<file path="config.mk">
export PLATFORM = asap7
export DESIGN_NAME = rv32m_divider
export DESIGN_NICKNAME = d
export VERILOG_FILES = /design/src/rtl/rv32m_divider.sv
export SDC_FILE = /design/constraint.sdc
export NUM_CORES = 1
export LEC_CHECK = 0
export BUFFER_PORTS_ARGS = -buffer_cell BUFx2_ASAP7_75t_R
export CELL_PAD_IN_SITES_DETAIL_PLACEMENT = 2
export CELL_PAD_IN_SITES_GLOBAL_PLACEMENT = 2
export CORE_MARGIN = 1.2
export CORE_UTILIZATION = 45
export CORNER = TC
export CTS_BUF_LIST = BUFx8_ASAP7_75t_R
export CTS_CLUSTER_SIZE = 10
export DETAILED_ROUTE_END_ITERATION = 10
export PLACE_DENSITY = 0.92
export SYNTH_ARGS = -nofsm -noshare
export SYNTH_HDL_FRONTEND = slang
export SYNTH_SLANG_ARGS = --single-unit
</file>
<file path="constraint.sdc">
# times in ps, capacitances in fF
create_clock -name clk -period 1320 [get_ports clk]
set_clock_uncertainty 20 [all_clocks]
set_input_delay 264 -clock clk [delete_from_list [all_inputs] [get_ports clk]]
set_output_delay 264 -clock clk [all_outputs]
set_load 1 [all_outputs]
</file>
<file path="src/rtl/rv32m_divider.sv">
// Multi-cycle radix-2 restoring divider for RV32M DIV/DIVU/REM/REMU.
// Divide-by-zero and signed overflow finish in one edge; all other ops take WIDTH+2 edges.
module rv32m_divider #(
    parameter int WIDTH = 32
) (
    input  logic             clk,
    input  logic             rst_n,
    input  logic             i_start,
    input  logic [2:0]       i_funct3,
    input  logic [WIDTH-1:0] i_dividend,
    input  logic [WIDTH-1:0] i_divisor,
    input  logic             i_flush,
    output logic             o_busy,
    output logic             o_done,
    output logic [WIDTH-1:0] o_result
);

    localparam int CW = $clog2(WIDTH) + 1;

    typedef enum logic [1:0] {S_IDLE, S_CALC, S_FIX, S_DONE} state_t;

    state_t           r_state;
    logic [WIDTH-1:0] r_quot;
    logic [WIDTH-1:0] r_rem;
    logic [WIDTH-1:0] r_dvsr;
    logic [WIDTH-1:0] r_result;
    logic [CW-1:0]    r_count;
    logic             r_isRem;
    logic             r_negQuot;
    logic             r_negRem;
    logic             r_busy;
    logic             r_done;

    logic             w_accept;
    logic             w_signed;
    logic             w_divZero;
    logic             w_overflow;
    logic [WIDTH-1:0] w_absDividend;
    logic [WIDTH-1:0] w_absDivisor;
    logic [WIDTH-1:0] w_remShift;
    logic [WIDTH:0]   w_diff;
    logic [WIDTH-1:0] w_quotFixed;
    logic [WIDTH-1:0] w_remFixed;
    logic             w_unused;

    assign w_accept      = i_start & ~r_busy & ~i_flush;
    assign w_signed      = ~i_funct3[0];
    assign w_divZero     = (i_divisor == '0);
    assign w_overflow    = w_signed && (i_dividend == {1'b1, {(WIDTH-1){1'b0}}})
                           && (i_divisor == '1);
    assign w_absDividend = (w_signed && i_dividend[WIDTH-1]) ? -i_dividend : i_dividend;
    assign w_absDivisor  = (w_signed && i_divisor[WIDTH-1])  ? -i_divisor  : i_divisor;

    // The partial remainder stays below the divisor, so the extra subtractor bit is only a borrow flag.
    assign w_remShift    = {r_rem[WIDTH-2:0], r_quot[WIDTH-1]};
    assign w_diff        = {1'b0, w_remShift} - {1'b0, r_dvsr};
    assign w_quotFixed   = r_negQuot ? -r_quot : r_quot;
    assign w_remFixed    = r_negRem  ? -r_rem  : r_rem;

    // funct3[2] is always set for divider ops and carries no information here.
    assign w_unused      = i_funct3[2];

    always_ff @(posedge clk or negedge rst_n) begin
        if (!rst_n) begin
            r_state   <= S_IDLE;
            r_busy    <= 1'b0;
            r_done    <= 1'b0;
            r_result  <= '0;
            r_count   <= '0;
            r_quot    <= '0;
            r_rem     <= '0;
            r_dvsr    <= '0;
            r_isRem   <= 1'b0;
            r_negQuot <= 1'b0;
            r_negRem  <= 1'b0;
        end else begin
            r_done <= 1'b0;
            case (r_state)
                S_IDLE, S_DONE: begin
                    r_state <= S_IDLE;
                    r_busy  <= 1'b0;
                    if (w_accept) begin
                        r_isRem <= i_funct3[1];
                        if (w_divZero) begin
                            r_state  <= S_DONE;
                            r_done   <= 1'b1;
                            r_result <= i_funct3[1] ? i_dividend : '1;
                        end else if (w_overflow) begin
                            r_state  <= S_DONE;
                            r_done   <= 1'b1;
                            r_result <= i_funct3[1] ? '0 : i_dividend;
                        end else begin
                            r_state   <= S_CALC;
                            r_busy    <= 1'b1;
                            r_quot    <= w_absDividend;
                            r_dvsr    <= w_absDivisor;
                            r_rem     <= '0;
                            r_count   <= '0;
                            r_negQuot <= w_signed & (i_dividend[WIDTH-1] ^ i_divisor[WIDTH-1]);
                            r_negRem  <= w_signed & i_dividend[WIDTH-1];
                        end
                    end
                end
                S_CALC: begin
                    if (i_flush) begin
                        r_state <= S_IDLE;
                        r_busy  <= 1'b0;
                    end else begin
                        r_quot  <= {r_quot[WIDTH-2:0], ~w_diff[WIDTH]};
                        r_rem   <= w_diff[WIDTH] ? w_remShift : w_diff[WIDTH-1:0];
                        r_count <= r_count + 1'b1;
                        if (r_count == CW'(WIDTH-1)) begin
                            r_state <= S_FIX;
                        end
                    end
                end
                S_FIX: begin
                    r_busy <= 1'b0;
                    if (i_flush) begin
                        r_state <= S_IDLE;
                    end else begin
                        r_result <= r_isRem ? w_remFixed : w_quotFixed;
                        r_state  <= S_DONE;
                        r_done   <= 1'b1;
                    end
                end
                default: begin
                    r_state <= S_IDLE;
                    r_busy  <= 1'b0;
                end
            endcase
        end
    end

    assign o_busy   = r_busy;
    assign o_done   = r_done;
    assign o_result = r_result;

endmodule
</file>
==> results.ini <==
[status]
status=completed

[detailed_routing]
drtAntennaViolNets=0
drt_first_pass_iters=4
wl_um=5220
m3_length_um=2680
m4_length_um=420
drtIter0Drc=357
vias=15300
drc_errors=0
drt-m2-wl_um=2050
wl_per_cell_um=2.79
vias_per_cell=8.21

[place]
portBuffers=103
gp_congestion=0.591
dp_hpwl_um=3900
dp_slack_ps=367

[critical_path]
required_ps=1356
worstSetupStartpoint=i_dividend[0]
r2r-start=r_state[1]
cp_data_arrival_time_ps=931
endpoint=r_rem[4]
r2r_slack_ps=631
rr_worst_depth=9
critPathKind=input port to flip-flop
crit_fanout=36
r2r_end=o_result[2]
critPathLaunchType=input port
crit_path_end_kind=flip-flop

[cts]
ctsHoldBuffers=0
insertion_delay_ps=66
h-tree-depth=4
cts_sinks=141
numCtsBuffers=17
cts_setup_buffers=0
cts_resized=0
clk_path_buf_depth=2
root_buffer=BUFx8
path_clk_slew_ps=17
cts_tree=built

[synth]
syn_area_um2=194
yosysTopAreaCell=DFFASRHQNx1
yosysWarningCount=1
ys.flop_type=DFFASRHQNx1
ys_types=38
synth-seq-area-share_pct=27.5
synth_top_area_share_pct=27.5
synthArstFlopShare_pct=100
avgSynthCellArea_um2=0.126
netlist_instances=1540
ys_ff_latch=141
synthTopCellsByArea=DFFASRHQNx1 (28%), XNOR2x2 (11%), AO21x1 (6.9%)

[global_route]
grt_use_total_pct=11.6
grt_pass1_vias=14500
grt_max_degree=74
grt_pass1_wl_um=7950
overflow=0

[timing]
period_share_pct=67.8
worst-slew-pin-transition_ps=276
period_minus_slack_ps=895
maxSlewViolCount=0
setup_viol=0
maxSlewHeadroom_pct=13.7
tns_ps=0
rsz0062_at_grt=no
layout_setup_ws_ps=425
max_freq_mhz=1120
finalHoldViolations=0

[die]
die_area_um2=537
core_um2=424
initial_core_util_pct=45.7
die_h_um=23.2
ios=105
fp.dieW_um=23.2
rows=76

[power_and_ir_drop]
pwr-share-seq_pct=31.5
switching_power_w=0.000324
p_per_area_mw_per_mm2=3780
p_sw_share_pct=40.9
ir_drop_mv=1.29
combPwrFrac_pct=56.0
total_power_w=0.000791
pwr-share-clk_pct=12.6
internal_power_w=0.000467
p_leak_nw=163

[finish]
final_core_util_pct=49.3
nets=1780
diodes=0
nFillCells=2877
area_growth_pct=7.75
drive_gt1_share_pct=37.2

[hold_path]
hold_class=flip-flop to flip-flop

[job]
max-cap-violations=0

state kept, by name, summed over array words and instances (netlist names):
name / count
r_count: 6
o_done: 1
o_busy: 1
r_quot: 32
r_negQuot: 1
o_result: 32
r_state: 2
r_dvsr: 32
r_negRem: 1
r_rem: 32
r_isRem: 1
cell usage after synthesis (28+ instances only):
library cell	n
OAI21x1	41
OR3x1	90
OA21x2	112
NAND2x1	104
AND4x1	28
AND3x1	77
INVx1	135
AO21x1	153
XNOR2x2	130
DFFASRHQNx1	141
BUFx2	94
MAJx2	50
NOR2x1	29
OA211x2	61
AOI21x1	40
XOR2x2	31
AND2x2	83
per-layer routing:
metal / part of all wire (%) / GRT usage (%)
M2: 39 / 27.3
M3: 51 / 24.9
M4: 8.0 / 1.94
M5: 1.4 / 1.94
M6: 0 / 0
M7: 0 / 0
layout by cell type, fill, tap and decap left out, types with 40 or more instances in the layout:
cell,synthesis,routed
AND2x2,83,83
AND3x1,77,77
AO21x1,153,153
AOI21x1,40,40
BUFx2,94,102
DFFASRHQNx1,141,141
INVx1,135,141
MAJx2,50,50
NAND2x1,104,104
OA211x2,61,61
OA21x2,112,112
OAI21x1,41,41
OR3x1,90,90
TIEHIx1,1,141
XNOR2x2,130,130
cells by family after synthesis:
| kind of cell | Yosys count | synth area share, % |
|---|---|---|
| xor+xnor | 161 | 13.3 |
| buf+inv | 242 | 7.24 |
| simple gates | 469 | 21.8 |
| compound gates | 475 | 26.6 |
| fa+ha+maj | 51 | 3.49 |
| flops | 141 | 27.5 |
| other cells | 1 | 0.0225 |
power groups by stage:
stage               combinational, W  sequential, W  clock (W)
global route                0.000463       0.000253   0.000104
floorplan                   0.000428       0.000227          0
global placement            0.000432       0.000248          0
CTS                         0.000442       0.000249  0.0000999
finish                      0.000443       0.000249  0.0000993
detailed placement          0.000440       0.000251          0
area by class of cell:
cell class | count | area, um2 | area share (%)
inverters | 135 | 5.90 | 2.82
multi-input cells | 1156 | 127 | 60.5
tie cells | 141 | 6.17 | 2.95
clock inverters | 8 | 0.394 | 0.188
clock buffers | 20 | 3.50 | 1.67
well taps | 152 | 4.43 | 2.12
flip-flops and latches | 141 | 53.5 | 25.6
repair buffers | 116 | 8.73 | 4.18
critical path: stages:
cell	delay, ps
BUFx2	23
OR4x1	55
OR4x1	57
OR5x1	73
OR4x1	63
OAI21x1	48
OR2x2	64
NAND2x1	108
BUFx3	70
OA211x2	55
AO21x1	23
stage by stage:
stage	cells	hold slack [ps]	area (um2)
final	1869	37.2	209
after detailed placement	1841	37.6	205
after CTS	1869	37.3	209
after floorplan	1680	36.0	200
after global routing	1869	38.7	209
after global placement	1841	36.5	205
worst min-delay path by stage:
stage	cells past startpoint	to	slack, ps	from
after global routing	1	r_negQuot	39	r_negQuot
after CTS	1	r_negQuot	37	r_negQuot
final	1	r_negQuot	37	r_negQuot
after floorplan	1	o_result[10]	36	o_result[10]
after detailed placement	1	r_negQuot	38	r_negQuot
after global placement	1	r_negQuot	36	r_negQuot
Power figures use the tool's default switching activity.
